This run uses the ASAP7 PDK with modified .lib files. The gates' delay, capacitance and power values were changed, so the results differ from those of the original ASAP7. The other PDK files (.lef, .gds, wire RC) are unchanged.

`src/rtl/bell_pkg.sv`:
```
// Shared types and constants for the buzzer sequencer: FSM state encoding,
// default durations and the BCD-hour to chime-count conversion.
package bell_pkg;

    typedef enum logic [2:0] {
        IDLE      = 3'd0,
        RING      = 3'd1,
        SNOOZE    = 3'd2,
        CHIME_ON  = 3'd3,
        CHIME_OFF = 3'd4
    } bellState_t;

    localparam int RING_SECS_DEF   = 60;
    localparam int SNOOZE_SECS_DEF = 300;
    localparam int MAX_SNOOZE_DEF  = 3;

    // Hour 00 and anything above 12 (including bad BCD digits) chime twelve times.
    function automatic logic [3:0] bcd_hour_to_count(input logic [3:0] hourH,
                                                     input logic [3:0] hourL);
        logic [7:0] v;
        v = 8'(hourH) * 8'd10 + 8'(hourL);
        if (v == 8'd0 || v > 8'd12) return 4'd12;
        return v[3:0];
    endfunction

endpackage

```
`src/rtl/bell_sched_if.sv`:
```
// Request/status bundle between the clock's alarm, timebase and key logic
// (master) and the buzzer sequencer (slave).
interface bell_sched_if;
    logic       Tick;
    logic       BellEn;
    logic       SetBellMode;
    logic       AlarmMatch;
    logic       HourTop;
    logic [3:0] HourH;
    logic [3:0] HourL;
    logic       StopKey;
    logic       SnoozeKey;
    logic       Buzzer;
    logic       Ringing;
    logic       Snoozing;
    logic       Chiming;
    logic [1:0] SnoozeCnt;

    modport master (
        output Tick, BellEn, SetBellMode, AlarmMatch, HourTop, HourH, HourL,
               StopKey, SnoozeKey,
        input  Buzzer, Ringing, Snoozing, Chiming, SnoozeCnt
    );

    modport slave (
        input  Tick, BellEn, SetBellMode, AlarmMatch, HourTop, HourH, HourL,
               StopKey, SnoozeKey,
        output Buzzer, Ringing, Snoozing, Chiming, SnoozeCnt
    );
endinterface

```
`src/rtl/bell_timer.sv`:
```
// Loadable down-counter advanced by the 1 Hz tick; expire flags the tick that
// takes the count from 1 to 0. A load in the same cycle wins over the tick.
module bell_timer #(
    parameter int W = 9
) (
    input  logic         CP,
    input  logic         CR,
    input  logic         tick,
    input  logic         load,
    input  logic [W-1:0] loadVal,
    output logic         expire
);

    logic [W-1:0] count;

    always_ff @(posedge CP or posedge CR) begin
        if (CR) begin
            count <= '0;
        end else if (load) begin
            count <= loadVal;
        end else if (tick && count != '0) begin
            count <= count - W'(1);
        end
    end

    assign expire = tick && (count == W'(1));

endmodule

```
`src/rtl/bell_sched.sv`:
```
// Buzzer owner: arbitrates the alarm (ring/snooze/stop) against the hourly
// chime and drives the speaker enable plus status flags.
//
//   state     | meaning
//   IDLE      | buzzer free, waiting for alarm edge or top of hour
//   RING      | alarm sounding, timer counts the ring timeout
//   SNOOZE    | alarm silenced, timer counts down to the next ring
//   CHIME_ON  | hourly chime, beep audible for one tick period
//   CHIME_OFF | hourly chime, gap of one tick period; beep count decremented
module bell_sched
    import bell_pkg::*;
#(
    parameter int RING_SECS   = RING_SECS_DEF,
    parameter int SNOOZE_SECS = SNOOZE_SECS_DEF,
    parameter int MAX_SNOOZE  = MAX_SNOOZE_DEF
) (
    input  logic         CP,
    input  logic         CR,
    bell_sched_if.slave  bus
);

    localparam int TMAX = (RING_SECS > SNOOZE_SECS) ? RING_SECS : SNOOZE_SECS;
    localparam int TW   = $clog2(TMAX + 1);

    bellState_t    state, stateNext;
    logic [1:0]    snoozeCnt, snoozeCntNext;
    logic [3:0]    nCnt, nCntNext;
    logic          matchD;
    logic          armed;
    logic          trigger;
    logic          timerLoad;
    logic [TW-1:0] timerVal;
    logic          expire;

    bell_timer #(.W(TW)) uTimer (
        .CP      (CP),
        .CR      (CR),
        .tick    (bus.Tick),
        .load    (timerLoad),
        .loadVal (timerVal),
        .expire  (expire)
    );

    // armed blocks a false edge when AlarmMatch is already high out of reset.
    assign trigger = bus.AlarmMatch && !matchD && armed && bus.BellEn && !bus.SetBellMode;

    always_ff @(posedge CP or posedge CR) begin
        if (CR) begin
            state     <= IDLE;
            snoozeCnt <= 2'd0;
            nCnt      <= 4'd0;
            matchD    <= 1'b0;
            armed     <= 1'b0;
        end else begin
            state     <= stateNext;
            snoozeCnt <= snoozeCntNext;
            nCnt      <= nCntNext;
            matchD    <= bus.AlarmMatch;
            armed     <= armed || !bus.AlarmMatch;
        end
    end

    always_comb begin
        stateNext     = state;
        snoozeCntNext = snoozeCnt;
        nCntNext      = nCnt;
        timerLoad     = 1'b0;
        timerVal      = TW'(RING_SECS);
        case (state)
            IDLE: begin
                if (trigger) begin
                    stateNext     = RING;
                    timerLoad     = 1'b1;
                    snoozeCntNext = 2'd0;
                end else if (bus.HourTop && !bus.SetBellMode) begin
                    stateNext = CHIME_ON;
                    nCntNext  = bcd_hour_to_count(bus.HourH, bus.HourL);
                    timerLoad = 1'b1;
                    timerVal  = TW'(1);
                end
            end
            RING: begin
                if (!bus.BellEn || bus.SetBellMode || bus.StopKey) begin
                    stateNext = IDLE;
                end else if (bus.SnoozeKey) begin
                    if (int'(snoozeCnt) < MAX_SNOOZE) begin
                        stateNext     = SNOOZE;
                        timerLoad     = 1'b1;
                        timerVal      = TW'(SNOOZE_SECS);
                        snoozeCntNext = snoozeCnt + 2'd1;
                    end else begin
                        stateNext = IDLE;
                    end
                end else if (expire) begin
                    stateNext = IDLE;
                end
            end
            SNOOZE: begin
                if (!bus.BellEn || bus.SetBellMode || bus.StopKey) begin
                    stateNext = IDLE;
                end else if (expire) begin
                    stateNext = RING;
                    timerLoad = 1'b1;
                end
            end
            CHIME_ON, CHIME_OFF: begin
                if (trigger) begin
                    stateNext     = RING;
                    timerLoad     = 1'b1;
                    snoozeCntNext = 2'd0;
                end else if (bus.SetBellMode || bus.StopKey) begin
                    stateNext = IDLE;
                end else if (expire) begin
                    timerLoad = 1'b1;
                    timerVal  = TW'(1);
                    if (state == CHIME_ON) begin
                        stateNext = CHIME_OFF;
                    end else begin
                        nCntNext  = nCnt - 4'd1;
                        stateNext = (nCnt <= 4'd1) ? IDLE : CHIME_ON;
                    end
                end
            end
            default: stateNext = IDLE;
        endcase
    end

    assign bus.Buzzer    = (state == RING) || (state == CHIME_ON);
    assign bus.Ringing   = (state == RING);
    assign bus.Snoozing  = (state == SNOOZE);
    assign bus.Chiming   = (state == CHIME_ON) || (state == CHIME_OFF);
    assign bus.SnoozeCnt = snoozeCnt;

endmodule

```
`src/flat_wrapper.sv`:
```
// flat-port wrapper written by rule: the top's interface ports become plain ports
module bell_sched_flat import bell_pkg::*;
#(
    parameter int RING_SECS   = RING_SECS_DEF,
    parameter int SNOOZE_SECS = SNOOZE_SECS_DEF,
    parameter int MAX_SNOOZE  = MAX_SNOOZE_DEF
)
  (CP, CR, bus_Tick, bus_BellEn, bus_SetBellMode, bus_AlarmMatch, bus_HourTop, bus_HourH, bus_HourL, bus_StopKey, bus_SnoozeKey, bus_Buzzer, bus_Ringing, bus_Snoozing, bus_Chiming, bus_SnoozeCnt);
  bell_sched_if bus_i ();
  input  logic CP;
  input  logic CR;
  input wire logic [$bits(bus_i.Tick)-1:0] bus_Tick;
  input wire logic [$bits(bus_i.BellEn)-1:0] bus_BellEn;
  input wire logic [$bits(bus_i.SetBellMode)-1:0] bus_SetBellMode;
  input wire logic [$bits(bus_i.AlarmMatch)-1:0] bus_AlarmMatch;
  input wire logic [$bits(bus_i.HourTop)-1:0] bus_HourTop;
  input wire logic [$bits(bus_i.HourH)-1:0] bus_HourH;
  input wire logic [$bits(bus_i.HourL)-1:0] bus_HourL;
  input wire logic [$bits(bus_i.StopKey)-1:0] bus_StopKey;
  input wire logic [$bits(bus_i.SnoozeKey)-1:0] bus_SnoozeKey;
  output wire logic [$bits(bus_i.Buzzer)-1:0] bus_Buzzer;
  output wire logic [$bits(bus_i.Ringing)-1:0] bus_Ringing;
  output wire logic [$bits(bus_i.Snoozing)-1:0] bus_Snoozing;
  output wire logic [$bits(bus_i.Chiming)-1:0] bus_Chiming;
  output wire logic [$bits(bus_i.SnoozeCnt)-1:0] bus_SnoozeCnt;
  assign bus_i.Tick = bus_Tick;
  assign bus_i.BellEn = bus_BellEn;
  assign bus_i.SetBellMode = bus_SetBellMode;
  assign bus_i.AlarmMatch = bus_AlarmMatch;
  assign bus_i.HourTop = bus_HourTop;
  assign bus_i.HourH = bus_HourH;
  assign bus_i.HourL = bus_HourL;
  assign bus_i.StopKey = bus_StopKey;
  assign bus_i.SnoozeKey = bus_SnoozeKey;
  assign bus_Buzzer = bus_i.Buzzer;
  assign bus_Ringing = bus_i.Ringing;
  assign bus_Snoozing = bus_i.Snoozing;
  assign bus_Chiming = bus_i.Chiming;
  assign bus_SnoozeCnt = bus_i.SnoozeCnt;
  bell_sched #(.RING_SECS(RING_SECS), .SNOOZE_SECS(SNOOZE_SECS), .MAX_SNOOZE(MAX_SNOOZE)) u_core (.CP(CP), .CR(CR), .bus(bus_i));
endmodule
```
`config.mk`:
```
export PLATFORM = asap7
export DESIGN_NAME = bell_sched_flat
export DESIGN_NICKNAME = d
export VERILOG_FILES = /design/src/rtl/bell_pkg.sv /design/src/rtl/bell_sched_if.sv /design/src/rtl/bell_timer.sv /design/src/rtl/bell_sched.sv /design/src/flat_wrapper.sv
export SDC_FILE = /design/constraint.sdc
export NUM_CORES = 1
export LEC_CHECK = 0
export ABC_AREA = 1
export CORE_MARGIN = 3
export CORE_UTILIZATION = 45
export CORNER = TC
export CTS_BUF_LIST = BUFx2_ASAP7_75t_R BUFx4_ASAP7_75t_R BUFx8_ASAP7_75t_R
export DETAILED_ROUTE_END_ITERATION = 16
export DONT_BUFFER_PORTS = 1
export PLACE_DENSITY = 0.63
export SYNTH_ARGS = -nofsm -noshare
export SYNTH_HDL_FRONTEND = slang
export SYNTH_SLANG_ARGS = --single-unit
export TC_NLDM_LIB_FILES = /design/modified/asap7sc7p5t_AO_RVT_TT_nldm_211120.lib /design/modified/asap7sc7p5t_INVBUF_RVT_TT_nldm_220122.lib /design/modified/asap7sc7p5t_OA_RVT_TT_nldm_211120.lib /design/modified/asap7sc7p5t_SIMPLE_RVT_TT_nldm_211120.lib /design/modified/asap7sc7p5t_SEQ_RVT_TT_nldm_220123.lib
```
`constraint.sdc`:
```
# times in ps, capacitances in fF
create_clock -name CP -period 340 [get_ports CP]
set_input_delay 0 -clock CP [delete_from_list [all_inputs] [get_ports CP]]
set_output_delay 0 -clock CP [all_outputs]
set_load 2 [all_outputs]
```
`asap7_excerpts/config.mk`:
```
# Some lines of asap7/config.mk
# The design's config.mk overrides what is set with ?=.
export DONT_USE_CELLS          = *x1p*_ASAP7* *xp*_ASAP7*
export DONT_USE_CELLS          += SDF* ICG*
export PLACE_DENSITY ?= 0.60
export MIN_ROUTING_LAYER       ?= M2
export MIN_CLK_ROUTING_LAYER   ?= M4
export MAX_ROUTING_LAYER       ?= M7
```
`asap7_excerpts/tech.lef`:
```
# Some lines of asap7/lef/asap7_tech_1x_201209.lef
LAYER M2
  TYPE ROUTING ;
  DIRECTION HORIZONTAL ;
  WIDTH 0.018 ;
  PITCH 0.045 0.036 ;
END M2
LAYER M3
  TYPE ROUTING ;
  DIRECTION VERTICAL ;
  PITCH 0.036 ;
  WIDTH 0.018 ;
END M3
LAYER M4
  TYPE ROUTING ;
  DIRECTION HORIZONTAL ;
  PITCH 0.048 ;
  WIDTH 0.024 ;
END M4
LAYER M5
  TYPE ROUTING ;
  DIRECTION VERTICAL ;
  PITCH 0.048 ;
  WIDTH 0.024 ;
END M5
LAYER M6
  TYPE ROUTING ;
  DIRECTION HORIZONTAL ;
  PITCH 0.064 ;
  WIDTH 0.032 ;
END M6
LAYER M7
  TYPE ROUTING ;
  DIRECTION VERTICAL ;
  PITCH 0.064 ;
  WIDTH 0.032 ;
  TYPE ROUTING ;
  DIRECTION VERTICAL ;
END M7
# Some lines of asap7/lef/asap7sc7p5t_28_R_1x_220121a.lef
SITE asap7sc7p5t
  CLASS CORE ;
  SIZE 0.054 BY 0.270 ;
END asap7sc7p5t
```
`asap7_excerpts/setRC.tcl`:
```
# Some lines of asap7/setRC.tcl
# Resistance in kohm and capacitance in fF, per um of wire. Final timing uses extracted values instead.
set_layer_rc -layer M2 -resistance 4.62311E-02 -capacitance 1.84542E-01
set_layer_rc -layer M3 -resistance 3.63251E-02 -capacitance 1.53955E-01
set_layer_rc -layer M4 -resistance 2.03083E-02 -capacitance 1.89434E-01
set_layer_rc -layer M5 -resistance 1.93005E-02 -capacitance 1.71593E-01
set_layer_rc -layer M6 -resistance 1.18619E-02 -capacitance 1.76146E-01
set_layer_rc -layer M7 -resistance 1.25311E-02 -capacitance 1.47030E-01
set_wire_rc -signal -resistance 3.23151E-02 -capacitance 1.73323E-01
set_wire_rc -clock -resistance 5.13971E-02 -capacitance 1.44549E-01
```
`asap7_excerpts/modified/cells.lib`:
```
/* modified .lib: these are not the original PDK's values */
/* Excerpt of the modified library that the flow read. Cells: for some kinds of gate, the type with
   the most total area after synthesis of the first run. It also covers part of the worst setup path
   after layout of the first run. Some of that path's arcs have their delay table, with only the
   index points near the path's slews and loads. Of an arc's conditions, only those that set its
   delay on the path are kept. The other tables are samples, cut to their first index points. Units
   and nominal conditions, the same in each file, are given once. Other cells, attributes and tables
   are omitted. */
/* /design/modified/asap7sc7p5t_AO_RVT_TT_nldm_211120.lib (modified) */
library (asap7sc7p5t_AO_RVT_TT_nldm_211120) {
  delay_model : table_lookup;
  capacitive_load_unit (1,ff);
  leakage_power_unit : "1pW";
  time_unit : "1ps";
  voltage_unit : "1V";
  input_threshold_pct_fall : 50;
  input_threshold_pct_rise : 50;
  nom_voltage : 0.7;
  output_threshold_pct_fall : 50;
  output_threshold_pct_rise : 50;
  slew_lower_threshold_pct_fall : 10;
  slew_lower_threshold_pct_rise : 10;
  slew_upper_threshold_pct_fall : 90;
  slew_upper_threshold_pct_rise : 90;
  lu_table_template (delay_template_7x7_x1) {
    variable_1 : input_net_transition;
    variable_2 : total_output_net_capacitance;
  }
  power_lut_template (power_template_7x7_x1) {
    variable_1 : input_transition_time;
    variable_2 : total_output_net_capacitance;
  }
  cell (AOI21x1_ASAP7_75t_R) {
    area : 0.11664;
    leakage_power () {
      value : 60.9403;
    }
    pin (Y) {
      direction : output;
      function : "(!A1 * !B) + (!A2 * !B)";
      timing () {
        related_pin : "A1";
        timing_sense : negative_unate;
        timing_type : combinational;
        cell_rise (delay_template_7x7_x1) {
          index_1 ("10, 20");
          index_2 ("0.72, 1.44");
          values ( \
            "8.80216, 11.1805", \
            "10.549, 13.1919" \
          );
        }
      }
      internal_power () {
        related_pin : "B";
        when : "(!A1 * !A2)";
        rise_power (power_template_7x7_x1) {
          index_1 ("5, 10, 20");
          index_2 ("0.36, 0.72");
          values ( \
            "0.18517, 0.188051", \
            "0.180976, 0.184559", \
            "0.180785, 0.18074" \
          );
        }
      }
    }
    pin (A1) {
      direction : input;
      capacitance : 1.20152;
    }
    pin (A2) {
      direction : input;
      capacitance : 1.04035;
    }
    pin (B) {
      direction : input;
      capacitance : 1.22512;
    }
  }
}
/* /design/modified/asap7sc7p5t_INVBUF_RVT_TT_nldm_220122.lib (modified) */
library (asap7sc7p5t_INVBUF_RVT_TT_nldm_211120) {
  lu_table_template (delay_template_7x7_x1) {
    variable_1 : input_net_transition;
    variable_2 : total_output_net_capacitance;
  }
  cell (BUFx6f_ASAP7_75t_R) {
    area : 0.1458;
    leakage_power () {
      value : 200.543;
    }
    pin (Y) {
      direction : output;
      function : "A";
      timing () {
        related_pin : "A";
        timing_sense : positive_unate;
        timing_type : combinational;
        cell_rise (delay_template_7x7_x1) {
          index_1 ("5, 10, 20");
          index_2 ("2.88, 5.76, 11.52");
          values ( \
            "8.96023, 10.4373, 13.0314", \
            "10.0161, 11.4902, 14.0879", \
            "12.0326, 13.5006, 16.0876" \
          );
        }
      }
    }
    pin (A) {
      direction : input;
      capacitance : 1.32316;
    }
  }
  cell (INVx1_ASAP7_75t_R) {
    area : 0.04374;
    leakage_power () {
      value : 46.0429;
    }
    pin (Y) {
      direction : output;
      function : "!A";
    }
    pin (A) {
      direction : input;
      capacitance : 0.762511;
    }
  }
  cell (INVx3_ASAP7_75t_R) {
    area : 0.0729;
    pin (Y) {
      direction : output;
      function : "!A";
      timing () {
        related_pin : "A";
        timing_sense : negative_unate;
        timing_type : combinational;
        cell_fall (delay_template_7x7_x1) {
          index_1 ("5, 10, 20");
          index_2 ("5.76, 11.52, 23.04");
          values ( \
            "7.22825, 11.8791, 21.1132", \
            "8.49786, 13.1582, 22.4127", \
            "11.078, 15.8662, 25.0052" \
          );
        }
      }
    }
    pin (A) {
      direction : input;
      capacitance : 2.17324;
    }
  }
}
/* /design/modified/asap7sc7p5t_OA_RVT_TT_nldm_211120.lib (modified) */
library (asap7sc7p5t_OA_RVT_TT_nldm_211120) {
  lu_table_template (delay_template_7x7_x1) {
    variable_1 : input_net_transition;
    variable_2 : total_output_net_capacitance;
  }
  cell (OAI21x1_ASAP7_75t_R) {
    area : 0.11664;
    leakage_power () {
      value : 120.473;
    }
    pin (Y) {
      direction : output;
      function : "(!A1 * !A2) + (!B)";
      timing () {
        related_pin : "A2";
        timing_sense : negative_unate;
        timing_type : combinational;
        cell_rise (delay_template_7x7_x1) {
          index_1 ("5, 10");
          index_2 ("1.44, 2.88, 5.76");
          values ( \
            "11.3247, 16.1651, 25.7585", \
            "12.5, 17.3576, 26.9761" \
          );
        }
      }
      timing () {
        related_pin : "B";
        timing_sense : negative_unate;
        timing_type : combinational;
        when : "(!A1 * A2)";
        cell_fall (delay_template_7x7_x1) {
          index_1 ("80, 160");
          index_2 ("2.88, 5.76");
          values ( \
            "28.3649, 38.8583", \
            "37.0761, 51.2378" \
          );
        }
      }
    }
    pin (A1) {
      direction : input;
      capacitance : 1.36825;
    }
    pin (A2) {
      direction : input;
      capacitance : 1.17157;
    }
    pin (B) {
      direction : input;
      capacitance : 1.53835;
    }
  }
}
/* /design/modified/asap7sc7p5t_SIMPLE_RVT_TT_nldm_211120.lib (modified) */
library (asap7sc7p5t_SIMPLE_RVT_TT_nldm_211120) {
  lu_table_template (delay_template_7x7_x1) {
    variable_1 : input_net_transition;
    variable_2 : total_output_net_capacitance;
  }
  power_lut_template (power_template_7x7_x1) {
    variable_1 : input_transition_time;
    variable_2 : total_output_net_capacitance;
  }
  cell (AND2x2_ASAP7_75t_R) {
    area : 0.08748;
    pin (Y) {
      direction : output;
      function : "(A * B)";
      timing () {
        related_pin : "B";
        timing_sense : positive_unate;
        timing_type : combinational;
        cell_rise (delay_template_7x7_x1) {
          index_1 ("20, 40, 80");
          index_2 ("1.44, 2.88");
          values ( \
            "14.9359, 17.1547", \
            "18.0951, 20.3682", \
            "22.2737, 24.5715" \
          );
        }
      }
    }
    pin (A) {
      direction : input;
      capacitance : 0.715322;
    }
    pin (B) {
      direction : input;
      capacitance : 0.778957;
    }
  }
  cell (AND3x1_ASAP7_75t_R) {
    area : 0.08748;
    leakage_power () {
      value : 65.494;
    }
    pin (Y) {
      direction : output;
      function : "(A * B * C)";
      internal_power () {
        related_pin : "C";
        rise_power (power_template_7x7_x1) {
          index_1 ("5, 10");
          index_2 ("0.72, 1.44, 2.88");
          values ( \
            "0.0923038, 0.0963302, 0.100658", \
            "0.0892685, 0.0931104, 0.097464" \
          );
        }
      }
    }
    pin (A) {
      direction : input;
      capacitance : 0.872837;
    }
    pin (B) {
      direction : input;
      capacitance : 0.818462;
    }
    pin (C) {
      direction : input;
      capacitance : 0.817389;
    }
  }
  cell (FAx1_ASAP7_75t_R) {
    area : 0.20412;
    leakage_power () {
      value : 169.751;
    }
    pin (CON) {
      direction : output;
      function : "(!A * !B) + (!A * !CI) + (!B * !CI)";
      timing () {
        related_pin : "A";
        timing_sense : negative_unate;
        timing_type : combinational;
        cell_rise (delay_template_7x7_x1) {
          index_1 ("5, 10");
          index_2 ("0.72, 1.44, 2.88");
          values ( \
            "14.1834, 18.344, 26.6198", \
            "15.3648, 19.5652, 27.8308" \
          );
        }
      }
    }
    pin (SN) {
      direction : output;
      function : "(A * B * !CI) + (A * !B * CI) + (!A * B * CI) + (!A * !B * !CI)";
    }
    pin (A) {
      direction : input;
      capacitance : 2.2837;
    }
    pin (B) {
      direction : input;
      capacitance : 2.49589;
    }
    pin (CI) {
      direction : input;
      capacitance : 1.86807;
    }
  }
  cell (NAND2x1_ASAP7_75t_R) {
    area : 0.08748;
    leakage_power () {
      value : 54.7413;
    }
    pin (Y) {
      direction : output;
      function : "(!A) + (!B)";
      timing () {
        related_pin : "A";
        timing_sense : negative_unate;
        timing_type : combinational;
        cell_rise (delay_template_7x7_x1) {
          index_1 ("5, 10");
          index_2 ("0.72, 1.44, 2.88");
          values ( \
            "10.4809, 13.4747, 19.314", \
            "12.2134, 15.3055, 21.1254" \
          );
        }
      }
    }
    pin (A) {
      direction : input;
      capacitance : 1.30704;
    }
    pin (B) {
      direction : input;
      capacitance : 1.30724;
    }
  }
  cell (NOR2x1_ASAP7_75t_R) {
    area : 0.08748;
    leakage_power () {
      value : 53.3408;
    }
    pin (Y) {
      direction : output;
      function : "(!A * !B)";
      timing () {
        related_pin : "A";
        timing_sense : negative_unate;
        timing_type : combinational;
        cell_rise (delay_template_7x7_x1) {
          index_1 ("5, 10");
          index_2 ("0.72, 1.44");
          values ( \
            "8.45149, 11.0064", \
            "9.82071, 12.3957" \
          );
        }
      }
    }
    pin (A) {
      direction : input;
      capacitance : 1.21165;
    }
    pin (B) {
      direction : input;
      capacitance : 1.23079;
    }
  }
  cell (OR4x1_ASAP7_75t_R) {
    area : 0.10206;
    leakage_power () {
      value : 39.9721;
    }
    pin (Y) {
      direction : output;
      function : "(A) + (B) + (C) + (D)";
      timing () {
        related_pin : "A";
        timing_sense : positive_unate;
        timing_type : combinational;
        cell_rise (delay_template_7x7_x1) {
          index_1 ("5, 10, 20");
          index_2 ("0.72, 1.44");
          values ( \
            "10.5273, 12.9185", \
            "11.8493, 14.2292", \
            "14.1229, 16.5043" \
          );
        }
      }
    }
    pin (A) {
      direction : input;
      capacitance : 0.769066;
    }
    pin (B) {
      direction : input;
      capacitance : 0.711893;
    }
    pin (C) {
      direction : input;
      capacitance : 0.706632;
    }
    pin (D) {
      direction : input;
      capacitance : 0.731729;
    }
  }
  cell (TIEHIx1_ASAP7_75t_R) {
    area : 0.04374;
    leakage_power () {
      value : 0.596246;
    }
    pin (H) {
      direction : output;
      function : "1";
    }
  }
  cell (XOR2x2_ASAP7_75t_R) {
    area : 0.16038;
    leakage_power () {
      value : 227.33;
    }
    pin (Y) {
      direction : output;
      function : "(A * !B) + (!A * B)";
      timing () {
        related_pin : "A";
        timing_sense : positive_unate;
        timing_type : combinational;
        when : "!B";
        cell_rise (delay_template_7x7_x1) {
          index_1 ("5, 10, 20");
          index_2 ("1.44, 2.88");
          values ( \
            "17.47, 20.4328", \
            "18.3848, 21.3456", \
            "20.0812, 23.0282" \
          );
        }
      }
    }
    pin (A) {
      direction : input;
      capacitance : 1.34442;
    }
    pin (B) {
      direction : input;
      capacitance : 1.41917;
    }
  }
}
/* /design/modified/asap7sc7p5t_SEQ_RVT_TT_nldm_220123.lib (modified) */
library (asap7sc7p5t_SEQ_RVT_TT_nldm_220123) {
  lu_table_template (delay_template_7x7) {
    variable_1 : input_net_transition;
    variable_2 : total_output_net_capacitance;
  }
  power_lut_template (passive_power_template_7x1) {
    variable_1 : input_transition_time;
  }
  cell (DFFASRHQNx1_ASAP7_75t_R) {
    area : 0.37908;
    leakage_power () {
      value : 152.934;
    }
    pin (QN) {
      direction : output;
      function : "IQN";
      timing () {
        related_pin : "CLK";
        timing_sense : non_unate;
        timing_type : rising_edge;
        cell_rise (delay_template_7x7) {
          index_1 ("10, 20, 40");
          index_2 ("5.76, 11.52");
          values ( \
            "67.0959, 87.2471", \
            "69.8835, 90.0517", \
            "74.5133, 94.6615" \
          );
        }
      }
    }
    pin (CLK) {
      direction : input;
      capacitance : 0.606398;
      internal_power () {
        when : "(!D * !RESETN * !SETN * !QN)";
        rise_power (passive_power_template_7x1) {
          index_1 ("5, 10, 20");
          values ( \
            "0.229632, 0.227133, 0.222936" \
          );
        }
      }
    }
    pin (D) {
      direction : input;
      capacitance : 0.735799;
    }
    pin (RESETN) {
      direction : input;
      capacitance : 0.969125;
    }
    pin (SETN) {
      direction : input;
      capacitance : 1.41408;
    }
    ff (IQN,IQNN) {
      clear : "!SETN";
      clocked_on : "CLK";
      next_state : "!D";
      preset : "!RESETN";
    }
  }
}
```
(results with the modified .lib)
Word level (Yosys, flattened, before mapping):

Index checks and enable logic that the tools add are counted.

* register bits after elaboration: 20
* latch bits: 0
* bits in writable memories: 0
* ROM bits: 0
* memories kept: 0

* $add $sub $neg: 4
* multipliers: 1
* divide/modulo/power cells: 0
* magnitude comparators: 3
* equality and inequality tests: 19
* shift operators: 0
* mux-type cells: 53
* bitwise gates (word level): 0
* reduce and logical (&&, ||, !) cells: 29

Operator list (count)
* 9-bit 2-to-1 mux: 8
* 3-bit 2-to-1 mux: 11
* 4-bit 2-to-1 mux: 8
* 9-bit one-hot mux with 3 select lines: 1
* 1-bit 2-to-1 mux: 13
* 2-bit 2-to-1 mux: 6
* 6-bit 2-to-1 mux: 2
* 2-bit inequality test (second input constant): 6
* 3-bit one-hot mux with 4 select lines: 1
* 9-bit by 1-bit equality test with 1-bit output (second input constant): 1
* 9-bit nonzero test: 1
* 9-bit by 1-bit subtractor with 9-bit output (second input constant): 1
* 8-bit by 4-bit adder with 8-bit output: 1
* 8-bit by 4-bit greater-than comparator with 1-bit output (second input constant): 1
* 8-bit logical NOT: 1
* 2-bit by 1-bit inequality test with 1-bit output (second input constant): 4
* 4-bit one-hot mux with 2 select lines: 1
* 1-bit logical AND: 7
* 1-bit logical OR: 7
* 4-bit by 3-bit multiplier with 7-bit output (second input constant): 1
* 7-bit AND reduction: 1
* 3-bit by 2-bit equality test with 1-bit output (second input constant): 2
* 3-bit by 1-bit inequality test with 1-bit output (second input constant): 2
* 2-bit nonzero test: 3
* 16 further kinds: 19

Depth between registers and ports, before layout:

Gate-level depths: netlist of the first run.

* depth after elaboration: 12
* gate-level depth with buffers: 11
* depth with buffers taken out: 10

Hierarchy:

A second synthesis of the first run with hierarchy kept.

* cells, all modules: 234
* area, all modules: 27.192 sq um

Modules (own cells, without submodules)
* bell_sched: instances 1, cells an instance 155, area an instance 17.000 sq um, seq. area each 4.170 sq um
* bell_timer: instances 1, cells an instance 79, area an instance 10.191 sq um, seq. area each 3.412 sq um

Worst setup path after synthesis of the first run:

No wires, ideal clock.

* path type: register -> register
* start: register u_core.uTimer.count[0]
* end: register u_core.uTimer.count[8]
* arrival: 205.5 ps
* data required time: 324.6 ps
* slack: 119.1 ps
* cell stages (with the launch flop): 10
* path buffers: 0
* period minus slack after synthesis: 220.9 ps
* path through: DFFASRHQNx1 -> AND2x2 -> AND2x4 -> AND2x2 -> INVx1 -> OA21x2 -> INVx2 -> AND2x2 -> INVx3 -> AO21x2

* cells in the longest elaborated chain, start to end: 7
* elaborated cells on any way between the ends: 13
* classes of those cells: add/sub (1); eq/ne (1); mux (7); reduce/logical (4)

RTL lines
* start, declared: RTL line bell_timer.sv:14 `logic [W-1:0] count;`
* start signal, assigned: RTL line bell_timer.sv:20 `count <= loadVal;`
* start signal, assigned: RTL line bell_timer.sv:22 `count <= count - W'(1);`
* 9-bit by 1-bit equality test with 1-bit output: RTL line bell_timer.sv:26 `assign expire = tick && (count == W'(1));`
* 1-bit logical AND: RTL line bell_timer.sv:26
* 1-bit 2-to-1 mux: RTL line bell_sched.sv:101, bell_sched.sv:113
* 1-bit 2-to-1 mux: RTL line bell_sched.sv:111 `end else if (bus.SetBellMode || bus.StopKey) begin`
* 1-bit 2-to-1 mux: RTL line bell_sched.sv:107 `if (trigger) begin`
* 1-bit one-hot mux with 4 select lines: RTL line bell_sched.sv:69 `case (state)`
* 9-bit 2-to-1 mux or 2-bit nonzero test (tied branches)

Several ways; a longest one is shown, not always the timed one. The select of a mux whose other input is x is not followed.
A chain may end at the register's enable or synchronous reset.

Worst setup path in the final report of the first run:

* start: register u_core.state[2]
* end: register u_core.uTimer.count[0]

* cells in the longest elaborated chain, start to end: 4
* elaborated cells on any way between the ends: 10
* classes of those cells: eq/ne (4); mux (3); reduce/logical (3)

RTL lines
* start, declared: RTL line bell_sched.sv:25 `bellState_t state, stateNext;`
* start signal, assigned: RTL line bell_sched.sv:55 `state <= stateNext;`
* 3-bit equality test or 3-bit by 2-bit equality test with 1-bit output (tied branches): RTL line bell_sched.sv:69
* 2-bit OR reduction: RTL line bell_sched.sv:69
* 1-bit one-hot mux with 4 select lines or 9-bit one-hot mux with 3 select lines (tied branches): RTL line bell_sched.sv:69
* 9-bit 2-to-1 mux or 2-bit nonzero test (tied branches)

Several ways; a longest one is shown, not always the timed one.

Cells and area after synthesis of the first run, for the excerpt's cell types:

Instances and area
* DFFASRHQNx1: count 20, area 7.582 sq um
* AOI21x1: count 31, area 3.616 sq um
* AND3x1: count 40, area 3.499 sq um
* AND2x2: count 16, area 1.400 sq um
* INVx1: count 30, area 1.312 sq um
* NOR2x1: count 12, area 1.050 sq um
* OAI21x1: count 8, area 0.933 sq um
* XOR2x2: count 5, area 0.802 sq um
* NAND2x1: count 7, area 0.612 sq um
* BUFx6f: count 3, area 0.437 sq um
* FAx1: count 1, area 0.204 sq um
* OR4x1: count 2, area 0.204 sq um
* INVx3: count 1, area 0.073 sq um
* TIEHIx1: count 1, area 0.044 sq um
* other types (18): count 48, area 5.278 sq um
* all cells: count 225, area 27.046 sq um

Worst setup path after layout of the first run, arc by arc:

Loads are pin plus wire capacitance. Wire resistance can move a delay away from a plain table lookup.

* path type: register -> register
* clock arrival at the launching flip-flop: 30.2 ps

Arc by arc
* DFFASRHQNx1: timing arc CLK -> QN, edge in and out rise -> rise, input wire delay 0.0 ps, input transition 27.7 ps, output load 10.33 fF, arc delay 87.2 ps, arrival at the output 117.5 ps
* OAI21x1: timing arc B -> Y, edge in and out rise -> fall, input wire delay 0.7 ps, input transition 88.1 ps, output load 5.70 fF, arc delay 39.7 ps, arrival at the output 157.9 ps
* AND3x1: timing arc B -> Y, edge in and out fall -> fall, input wire delay 0.4 ps, input transition 48.6 ps, output load 1.34 fF, arc delay 17.8 ps, arrival at the output 176.1 ps
* OAI21x1: timing arc A2 -> Y, edge in and out fall -> rise, input wire delay 0.1 ps, input transition 8.3 ps, output load 5.15 fF, arc delay 24.3 ps, arrival at the output 200.5 ps
* AND3x2: timing arc A -> Y, edge in and out rise -> rise, input wire delay 0.6 ps, input transition 45.3 ps, output load 13.15 fF, arc delay 38.7 ps, arrival at the output 239.8 ps
* AND2x2: timing arc B -> Y, edge in and out rise -> rise, input wire delay 3.0 ps, input transition 43.9 ps, output load 2.21 fF, arc delay 19.7 ps, arrival at the output 262.5 ps
* INVx3: timing arc A -> Y, edge in and out rise -> fall, input wire delay 0.2 ps, input transition 10.0 ps, output load 7.12 fF, arc delay 9.4 ps, arrival at the output 272.0 ps
* AOI21x1: timing arc A1 -> Y, edge in and out fall -> rise, input wire delay 0.4 ps, input transition 14.3 ps, output load 0.95 fF, arc delay 10.3 ps, arrival at the output 282.7 ps

* arrival: 282.8 ps
* data required time: 357.5 ps
* slack: 74.7 ps

(results with the modified .lib)
==> impl_results.md, run 1 <==
- Status: finished clean
- Post-CTS Setup Inserts: 0
- Setup violators final: 0
- Via count: 1922
- Internal power: about 0.22 mW
- Sequential share of power: around 27%
- Switch share: 58.4%
- Synth top area share: 28.0%
- Fill cells: 327
- Final setup TNS: 0 ps
- DR vias/cell: 6.22
- Num rows: 27
- Maximum clock rate: 3770 MHz
- Logic pwr share: 66.4%
- Fin Clk Skew: roughly 3.8 ps
- Port bufs: 0
- Synth area leader: DFFASRHQNx1
- Post-Place Cells: just under 300
- Die height: 13.8 um
- Core area: about 56 sq um
- Ys Warns: 1
- Average cell area after synthesis: ~0.12 sq um
- H-tree levels: 1
- Worst skew pair latency: between 30 and 40 ps
- Ys async rst share: 100%
- Root Buffer: BUFx2
- Top post-synthesis cells by area: DFFASRHQNx1 (28%), AOI21x1 (13%), AND3x1 (13%)
- Final hold violations: 0
- Total CTS buffers: 3
- Placer's final routability congestion estimate: around 0.55
- Total gr overflow: 0
- Die area: 189 sq um
- Max-slew violations: 0
- Final ANT Viol Nets: 0
- CP Max Fanout: 13
- TritonCTS Sinks: 20
- Initial Utilization: 48.0%
- Post-Syn Area: between 20 and 30 sq um
- Hold WC Path Type: in -> reg
- Final core occ: 53.3%
- Psw: 0.307 mW
- Fraction of layout cells with a size suffix above 1: 27.5%
- DR pass1 iterations: 4
- Worst Setup End Kind: flip-flop
- Die W: 13.8 um
- Yosys cell types: 32
- Remaining DRCs: 0
- CTS clock-pin slew for the worst setup and hold paths: approximately 28 ps
- RSZ-0062 raised after global routing: no
- Final min period: ~270 ps
- Lkg Pwr: 13.5 nW
- CP Data Arrival Time: 283 ps
- CTS tree: built
- Diodes inserted: 0
- DR WL/cell: 1.67 um
- Pin count of the biggest net entering global routing: 21
- Final period utilization: 78.0%
- Critical path type: reg -> reg
- Dpl ws: 76.2 ps
- # IOs: 23
- Iteration-0 DRC Markers: about 40
- Area grow syn2layout: 10.8%
- Pwr dens: 17500 nW/um^2
- Worst VDD drop: approximately 0.0038 V
- Max-cap violations: 0
- Seq/Total Area, Yosys: between 20 and 30%
- Fin cells: 309
- Synth Register Bits: 20
- CP startpoint kind: flip-flop
- Post-Route WL: between 500 and 600 um
- CTS max path bufs: 2
- Worst Tran Pin Value: 161 ps
- Vias in the first global route: 1787
- Tot GR Track Use: 3.37%
- HPWL Detailed: 414 um
- Slew margin rel.: between 40% and 50%
- Worst setup margin: 74.7 ps
- Worst Path Required: 358 ps
- Clock power share: 6.5%
- Post-synthesis cell count: 225
- Most common flop cell mapped by yosys: DFFASRHQNx1
- First-pass GRT wire length: 853 um
- Overall power: ~0.53 mW
- Final net count: 274
[registers in the layout (all words and copies together) (netlist names)]
register              cells
u_core.armed              1
u_core.bus.SnoozeCnt      2
u_core.matchD             1
u_core.nCnt               4
u_core.state              3
u_core.uTimer.count       9
[power groups by stage]
stage / registers [mW] / logic (mW) / clock network [mW]
6_report: 0.143 / 0.349 / 0.0341
5_1_grt: 0.146 / 0.369 / 0.0376
4_1_cts: 0.143 / 0.351 / 0.0356
3_5_place_dp: 0.145 / 0.348 / 0
3_3_place_gp: 0.144 / 0.349 / 0
2_1_floorplan: 0.122 / 0.351 / 0
[logic make-up (layout without fill, tap and decap cells)]
group / count (synthesis) / after routing / synth area share, %
compound gates: 53 / 53 / 22.6
flops: 20 / 20 / 28.0
buf+inv: 46 / 57 / 9.76
xor+xnor: 9 / 9 / 5.34
fa+ha+maj: 1 / 1 / 0.755
other cells: 1 / 20 / 0.162
simple gates: 95 / 95 / 33.4
[per-stage QoR]
step                area, sq um  hold WS [ps]
detailed placement         28.8         -8.20
finish                     30.0         0.509
CTS                        30.0        0.0998
global route               30.0         0.700
floorplan                  27.9         -8.61
global placement           28.8         -8.23
[synth_stat cells, types with 3 or more instances]
cell / count
AND3x1: 40
AOI21x1: 31
INVx1: 30
DFFASRHQNx1: 20
AND2x2: 16
NOR2x1: 12
INVx2: 8
OAI21x1: 8
NAND2x1: 7
AO21x1: 6
AND2x4: 5
XOR2x2: 5
AND4x1: 4
OA21x2: 4
XNOR2x2: 4
BUFx6f: 3
NAND2x2: 3
[routing by layer]
layer | GRT usage [%] | vias up | wire length, um
M2 | 7.79 | 1034 | 205
M1 | - | 777 | -
M4 | 2.05 | 10 | 79
M5 | 1.21 | 0 | 17
M6 | 0 | 0 | 0
M7 | 0 | - | 0
M3 | 5.54 | 101 | 214
[placed cells by master, fill, tap and decap left out, drive strengths merged]
cell and n:
AND3 42, AND4 4, TIEHI 20, NOR3 1
AOI21 31, NAND2 10, AO21 7, NOR2 13
OR2 1, DFFASRHQN 20, INV 41, XOR2 5
OAI21 8, FA 1, AO31 1, OR4 2
AOI22 2, OR3 1, AND2 21, OA21 4
XNOR2 4, BUF 16
[layout make-up]
cell class / instances / area [sq um] / share of cell area (%)
Clock inverter: 1 / 0.0583 / 0.195
Tie cell: 20 / 0.875 / 2.92
Clock buffer: 3 / 0.219 / 0.730
Tap cell: 54 / 1.57 / 5.25
Multi-Input combinational cell: 158 / 16.8 / 56.0
Timing Repair Buffer: 13 / 0.948 / 3.16
Sequential cell: 20 / 7.58 / 25.3
Inverter: 40 / 1.94 / 6.47
[worst paths after layout]
kind                                    startpoint                       to  slack [ps]  depth (start not counted)
max in group asynchronous                       CR           u_core.nCnt[0]         309                          2
setup reg to reg                   u_core.state[2]   u_core.uTimer.count[0]          75                          7
setup / recovery                   u_core.state[2]   u_core.uTimer.count[0]          75                          7
hold reg to reg            u_core.bus.SnoozeCnt[0]  u_core.bus.SnoozeCnt[0]          59                          1
min in group asynchronous                       CR   u_core.uTimer.count[6]           2                          2
hold / removal                        bus_HourL[1]           u_core.nCnt[1]         0.5                          5
[what timing repair did]
| action | 4_1_cts | 5_1_grt |
|---|---|---|
| setup endpoints to repair | 0 | 0 |
| gates resized for setup | 0 | 0 |
| hold buffers | 13 | 0 |
| endpoints found under the hold margin | 25 | 0 |
[critical path, stage by stage, from the launching register on]
cell,delay (ps)
DFFASRHQNx1,87
OAI21x1,40
AND3x1,18
OAI21x1,24
AND3x2,39
AND2x2,20
INVx3,9
AOI21x1,10
Power figures use the tool's default switching activity.
==> run 2: changes to the inputs <==
Clock period 340 ps to 250 ps, I/O delays scaled along.
(results with the modified .lib)
==> run 2 against run 1 <==
Compared with the run above:
- worst hold slack improved by 1.1 ps
- routed wire length rose by 4.1%
- clock skew fell by 0.74 ps
- non-clock buffer count rose by 14
- total power rose by 42%
- worst setup slack got worse by 64 ps
- sequential power rose by 12%
- first-iteration DRC count fell by 29%
==> impl_results.md, run 2 (synthesis results as in run 1) <==
- Vias in the first global route: 1799 (+0.67%)
- Crit-path cells: BUFx3 > BUFx3 > OAI21x1 > AOI21x1 > OAI21x1 > AND3x2 > AND2x2 > INVx3 > AOI21x1
- Max-cap violations: 0 (unchanged)
- Total gr overflow: 0 (unchanged)
- Setup violators final: 0 (unchanged)
- TritonCTS Sinks: 20 (unchanged)
- Core area: 56.3 sq um (unchanged)
- Max reg flops: 9 (unchanged)
- CP Max Fanout: 11 (-2)
- Initial Utilization: 48.0% (unchanged)
- Tot GR Track Use: 3.48% (+0.11 points)
- CTS tree: built
- RSZ-0062 raised after global routing: no
- Most flops, register: u_core.uTimer.count
- Most frequent cells in the layout: AND3x1 (40), AOI21x1 (31), INVx1 (30), DFFASRHQNx1 (20), TIEHIx1 (20)
- Final net count: 288 (+5.1%)
- Final setup TNS: 0 ps (unchanged)
- Fin Hold WS: 1.62 ps (+1.11 ps)
- Final core occ: 55.5% (+2.2 points)
- Num rows: 27 (unchanged)
- Port bufs: 0 (unchanged)
- Area grow syn2layout: 15.4%
- DR pass1 iterations: 3 (-1)
- H-tree levels: 1 (unchanged)
- Pwr dens: 23900 nW/um^2 (+36%)
- Die area: 189 sq um (unchanged)
- Root Buffer: BUFx2
- Die W: 13.8 um (unchanged)
- CTS clock-pin slew for the worst setup and hold paths: 27 ps (about the same)
- Worst Setup End Kind: flip-flop
- Final period utilization: 95.7% (+18 points)
- Final hold violations: 0 (unchanged)
- Slew margin rel.: 50.0% (+0.22 points)
- Final min period: 239 ps (-26.1 ps)
- HPWL Detailed: 441 um (+6.6%)
- Final ANT Viol Nets: 0 (unchanged)
- Worst skew pair latency: 31 ps (about the same)
- Pin count of the biggest net entering global routing: 21 (unchanged)
- Die height: 13.8 um (unchanged)
- Area post-placement: 30.0 sq um (+4.3%)
- Worst Tran Pin Value: 160 ps (-0.691 ps)
- Critical path type: reg -> reg
- CP Data Arrival Time: 255 ps (-27 ps)
- Maximum clock rate: 4180 MHz (+11%)
- Worst Path Required: 266 ps (-91 ps)
- CP startpoint kind: flip-flop
- First-pass GRT wire length: 881 um (+3.3%)
- Worst VDD drop: 0.00447 V (+19%)
- Diodes inserted: 0 (unchanged)
- CTS max path bufs: 2 (unchanged)
- Lkg Pwr: 14.5 nW (+7.2%)
- Remaining DRCs: 0 (unchanged)
- Hold WC Path Type: in -> async
- Crit path max-delay cell type: DFFASRHQNx1
- Design area: 31.2 sq um (+4.1%)
- Iteration-0 DRC Markers: 29 (-29%)
- Total CTS buffers: 3 (unchanged)
- Largest registers: u_core.uTimer.count (9), u_core.nCnt (4), u_core.state (3)
- DR WL/cell: 1.66 um (-0.44%)
- DR vias/cell: 5.96 (-4.2%)
- Via count: 1924 (+0.10%)
- Resize count post-CTS: 0 (unchanged)
- Status: finished clean
- Overall power: 0.746 mW (+42%)
- Post-Route WL: 537 um (+4.1%)
- # IOs: 23 (unchanged)
- Fin Clk Skew: 3.04 ps (-0.745 ps)
- Fraction of layout cells with a size suffix above 1: 31.2% (+3.8 points)
- Max-slew violations: 0 (unchanged)
- Most common cell after layout, fill and taps aside: AND3x1
- Crit path largest cell delay: 58 ps (-29 ps)
- Placer's final routability congestion estimate: 0.543 (-1.4%)
[run 2: cell types whose count changed in the layout (fill, tap and decap cells not counted)]
cell   before  now
BUFx3       0   15
BUFx2      16   15
[run 2: metal layers]
| metal | wire length (um) | vias to the layer above | GRT usage, % | share of wire [%] |
|---|---|---|---|---|
| M3 | 224 | 70 | 6.06 | 42 |
| M1 | - | 805 | - | - |
| M7 | 0 | - | 0 | 0 |
| M5 | 18 | 0 | 1.31 | 3.4 |
| M6 | 0 | 0 | 0 | 0 |
| M2 | 224 | 1039 | 7.68 | 42 |
| M4 | 70 | 10 | 2.03 | 13 |
[run 2: critical path, delay by kind of cell, from the launching register on]
kind                   cells  cell delay, ps
AO/OA/AOI/OAI              4              69
buffers and inverters      3              39
flip-flops                 1              58
AND/OR/NAND/NOR            2              54
[run 2: final cells by class]
class,count,area (sq um)
fill,332,25.1
multi-input combinational,158,16.8
sequential,20,7.58
timing repair buffer,27,2.19
inverter,40,1.94
tap,54,1.57
tie,20,0.875
clock buffer,3,0.219
clock inverter,1,0.0583
[run 2: final timing paths]
check | slack (ps) | to | cells past startpoint | start
hold reg to reg | 56 | u_core.bus.SnoozeCnt[0] | 2 | u_core.bus.SnoozeCnt[0]
setup / recovery | 11 | u_core.uTimer.count[0] | 9 | u_core.state[0]
min in group CP | 2 | u_core.bus.SnoozeCnt[0] | 4 | bus_BellEn
hold / removal | 2 | u_core.uTimer.count[7] | 2 | CR
max in group asynchronous | 219 | u_core.nCnt[3] | 2 | CR
setup reg to reg | 11 | u_core.uTimer.count[0] | 9 | u_core.state[0]
[run 2: metrics by stage]
stage / instances / worst slack, ps
2_1_floorplan: 244 / 29.1
3_3_place_gp: 306 / 14.6
3_5_place_dp: 306 / 12.2
4_1_cts: 322 / 6.93
5_1_grt: 323 / 2.55
6_report: 323 / 10.8
[run 2: timing repair]
action / 4_1_cts / 5_1_grt
hold buffers: 12 / 0
setup endpoints to repair: 0 / 2
hold endpoints to repair: 24 / 0
setup buffers: 0 / 1
[run 2: power by group]
part	internal [mW]	switching, mW	total [mW]
Clock	0.00874	0.0373	0.0461
Sequential	0.121	0.0390	0.160
Combinational	0.189	0.351	0.540
==> run 3: changes to the inputs <==
Settings changed: ABC_AREA 1 to default.
(results with the modified .lib)
==> run 3 against run 2 <==
Compared with the run above:
- synthesized area shrank 17%
- first-iteration DRC count is 21% higher
- via count fell by 8.8%
- cell count is 19% lower
- worst setup slack gained 3.2 ps
- synthesized cell count is 24% lower
- sequential share of layout area rose by 4.7 points
- largest cell class unchanged
- largest power group unchanged
==> impl_results.md, run 3 <==
- Fin Clk Skew: 3.49 ps (+0.449 ps)
- Worst skew pair latency: 31 ps (about the same)
- Top cells by count, synth: DFFASRHQNx1 (20), INVx1 (19), AND2x2 (15)
- Die W: 13.1 um (-5.0%)
- Critical path type: reg -> reg
- Simple-gate share of the synthesized area: 31.1% (-2.2 points)
- Final ANT Viol Nets: 0 (unchanged)
- CP Max Fanout: 7 (-4)
- CTS tree: built
- Overall power: 0.613 mW (-18%)
- Vias in the first global route: 1690 (-6.1%)
- Internal power: 0.285 mW (-11%)
- Psw: 0.327 mW (-23%)
- TritonCTS Sinks: 20 (unchanged)
- Post-Route WL: 504 um (-6.1%)
- Status: finished clean
- Initial Utilization: 47.4% (-0.69 points)
- Largest family of logic cells by synthesized area: simple AND/OR/NAND/NOR gates
- Largest registers: u_core.uTimer.count (9), u_core.nCnt (4), u_core.state (3)
- Worst VDD drop: 0.00385 V (-14%)
- Synth area leader: DFFASRHQNx1
- Most common cell in the netlist: DFFASRHQNx1
- Post-Place Cells: 248 (-19%)
- Area post-placement: 25.2 sq um (-16%)
- Max-cap violations: 0 (unchanged)
- Max-slew violations: 0 (unchanged)
- Resize count post-CTS: 0 (unchanged)
- Root Buffer: BUFx2
- Die area: 171 sq um (-9.8%)
- Fin Hold WS: 1.35 ps (-0.271 ps)
- Placer's final routability congestion estimate: 0.540 (-0.44%)
- Post-Syn Area: 22.4 sq um (-17%)
- Pin count of the biggest net entering global routing: 21 (unchanged)
- Synth Register Bits: 20 (unchanged)
- Worst Setup End Kind: flip-flop
- Total gr overflow: 0 (unchanged)
- HPWL Detailed: 408 um (-7.5%)
- Fin cells: 261 (-19%)
- Worst Tran Pin Value: 163 ps (+3.51 ps)
- Complex-gate fraction of the synthesized area: 22.4% (-0.17 points)
- CP startpoint kind: flip-flop
- Total CTS buffers: 3 (unchanged)
- Most common flop cell mapped by yosys: DFFASRHQNx1
- RSZ-0062 raised after global routing: no
- Slew margin rel.: 48.9% (-1.1 points)
- Dpl ws: 20.7 ps (+8.54 ps)
- CP Data Arrival Time: 253 ps (-3 ps)
- Iteration-0 DRC Markers: 35 (+21%)
- Max reg flops: 9 (unchanged)
- Design area: 26.2 sq um (-16%)
- DR vias/cell: 6.72 (+13%)
- Ys Warns: 1 (unchanged)
- CTS clock-pin slew for the worst setup and hold paths: 27 ps (about the same)
- Average cell area after synthesis: 0.130 sq um (+8.5%)
- Core area: 47.4 sq um (-16%)
- Die height: 13.1 um (-5.0%)
- CTS max path bufs: 2 (unchanged)
- Final net count: 230 (-20%)
- Final setup TNS: 0 ps (unchanged)
- Post-synthesis adder-cell area fraction: 1.49% (+0.74 points)
- Via count: 1755 (-8.8%)
- Sequential share of power: 27.6% (+6.1 points)
- Xor-xnor portion of the synthesized cell area: 5.00% (-0.33 points)
- Num rows: 25 (-7.4%)
- Fraction of layout cells with a size suffix above 1: 35.5% (+4.3 points)
- Lkg Pwr: 11.5 nW (-20%)
- First-pass GRT wire length: 794 um (-9.9%)
- Top post-synthesis cells by area: DFFASRHQNx1 (34%), AND2x2 (5.8%), NAND2x1 (5.1%)
- Most frequent cells in the layout: DFFASRHQNx1 (20), TIEHIx1 (20), INVx1 (19), AND2x2 (15), NAND2x1 (13)
- Switch share: 53.4% (-3.8 points)
- Worst setup margin: 14.0 ps (+3.22 ps)
- Tot GR Track Use: 3.63% (+0.15 points)
- Logic pwr share: 64.9% (-7.5 points)
- Final hold violations: 0 (unchanged)
- Final core occ: 55.2% (-0.22 points)
- Final period utilization: 94.4% (-1.3 points)
- Synth top area share: 33.8% (+5.8 points)
- Pwr dens: 23400 nW/um^2 (-2.1%)
- Final min period: 236 ps (-3.22 ps)
- # IOs: 23 (unchanged)
- DR WL/cell: 1.93 um (+16%)
- Fill cells: 286 (-14%)
- Maximum clock rate: 4240 MHz (+1.4%)
- Post-CTS Setup Inserts: 0 (unchanged)
- Diodes inserted: 0 (unchanged)
- Seq/Total Area, Yosys: 33.8% (+5.8 points)
- Most flops, register: u_core.uTimer.count
- Setup violators final: 0 (unchanged)
- H-tree levels: 1 (unchanged)
- DR pass1 iterations: 3 (unchanged)
- Post-synthesis cell count: 172 (-24%)
- Port bufs: 0 (unchanged)
- Yosys cell types: 38 (+19%)
- Ys async rst share: 100% (unchanged)
- Hold WC Path Type: in -> reg
- Worst Path Required: 267 ps (about the same)
- Clock power share: 7.4% (+1.2 points)
- Area grow syn2layout: 16.6%
- Remaining DRCs: 0 (unchanged)
[run 3: metal layers]
layer	routed length, um	share of wire (%)	global-route usage [%]
M7	0	0	0
M6	0	0	0
M5	45	8.9	2.10
M4	48	9.5	1.56
M3	252	50	7.60
M2	157	31	6.38
[run 3: power groups by stage]
| stage | Sequential, mW | Clock, mW | Combinational (mW) |
|---|---|---|---|
| floorplan | 0.174 | 0 | 0.337 |
| global route | 0.173 | 0.0496 | 0.415 |
| CTS | 0.169 | 0.0459 | 0.397 |
| global placement | 0.171 | 0 | 0.389 |
| finish | 0.169 | 0.0455 | 0.398 |
| detailed placement | 0.172 | 0 | 0.393 |
[run 3: area by class of cell]
type / count / area [sq um] / share of cell area (%)
multi-input combinational: 127 / 13.5 / 51.5
sequential: 20 / 7.58 / 29.0
timing repair buffer: 20 / 1.62 / 6.18
tap: 50 / 1.46 / 5.57
inverter: 20 / 0.889 / 3.40
tie: 20 / 0.875 / 3.34
clock buffer: 3 / 0.219 / 0.836
clock inverter: 1 / 0.0583 / 0.223
[run 3: path summary, 6_finish.rpt]
check | end | cells after the start | slack, ps | from
max in group asynchronous | u_core.nCnt[1] | 2 | 217 | CR
worst max-delay path | u_core.uTimer.count[1] | 6 | 14 | u_core.state[0]
min in group asynchronous | u_core.state[2] | 2 | 2 | CR
worst min-delay path | u_core.uTimer.count[8] | 3 | 1 | bus_Tick
worst min register to register | u_core.nCnt[3] | 1 | 55 | u_core.nCnt[3]
worst max register to register | u_core.uTimer.count[1] | 6 | 14 | u_core.state[0]
[run 3: timing repair]
action / 4_1_cts / 5_1_grt
setup endpoints to repair: 0 / 0
hold buffers: 9 / 0
endpoints found under the hold margin: 25 / 0
[run 3: worst max-delay path: stages, from the launching register on]
cell and delay (ps):
DFFASRHQNx1 70, NAND2x2 27, NOR2x1 17, AO221x1 26
AO32x2 37, NOR2x2 21, OA21x2 22
[run 3: logic make-up after synthesis]
logic type	after synthesis
other	1
buffers and inverters	24
adder cells (fa/ha/maj)	2
flip-flops	20
AO/OA/AOI/OAI	44
AND/OR/NAND/NOR	74
XOR/XNOR	7
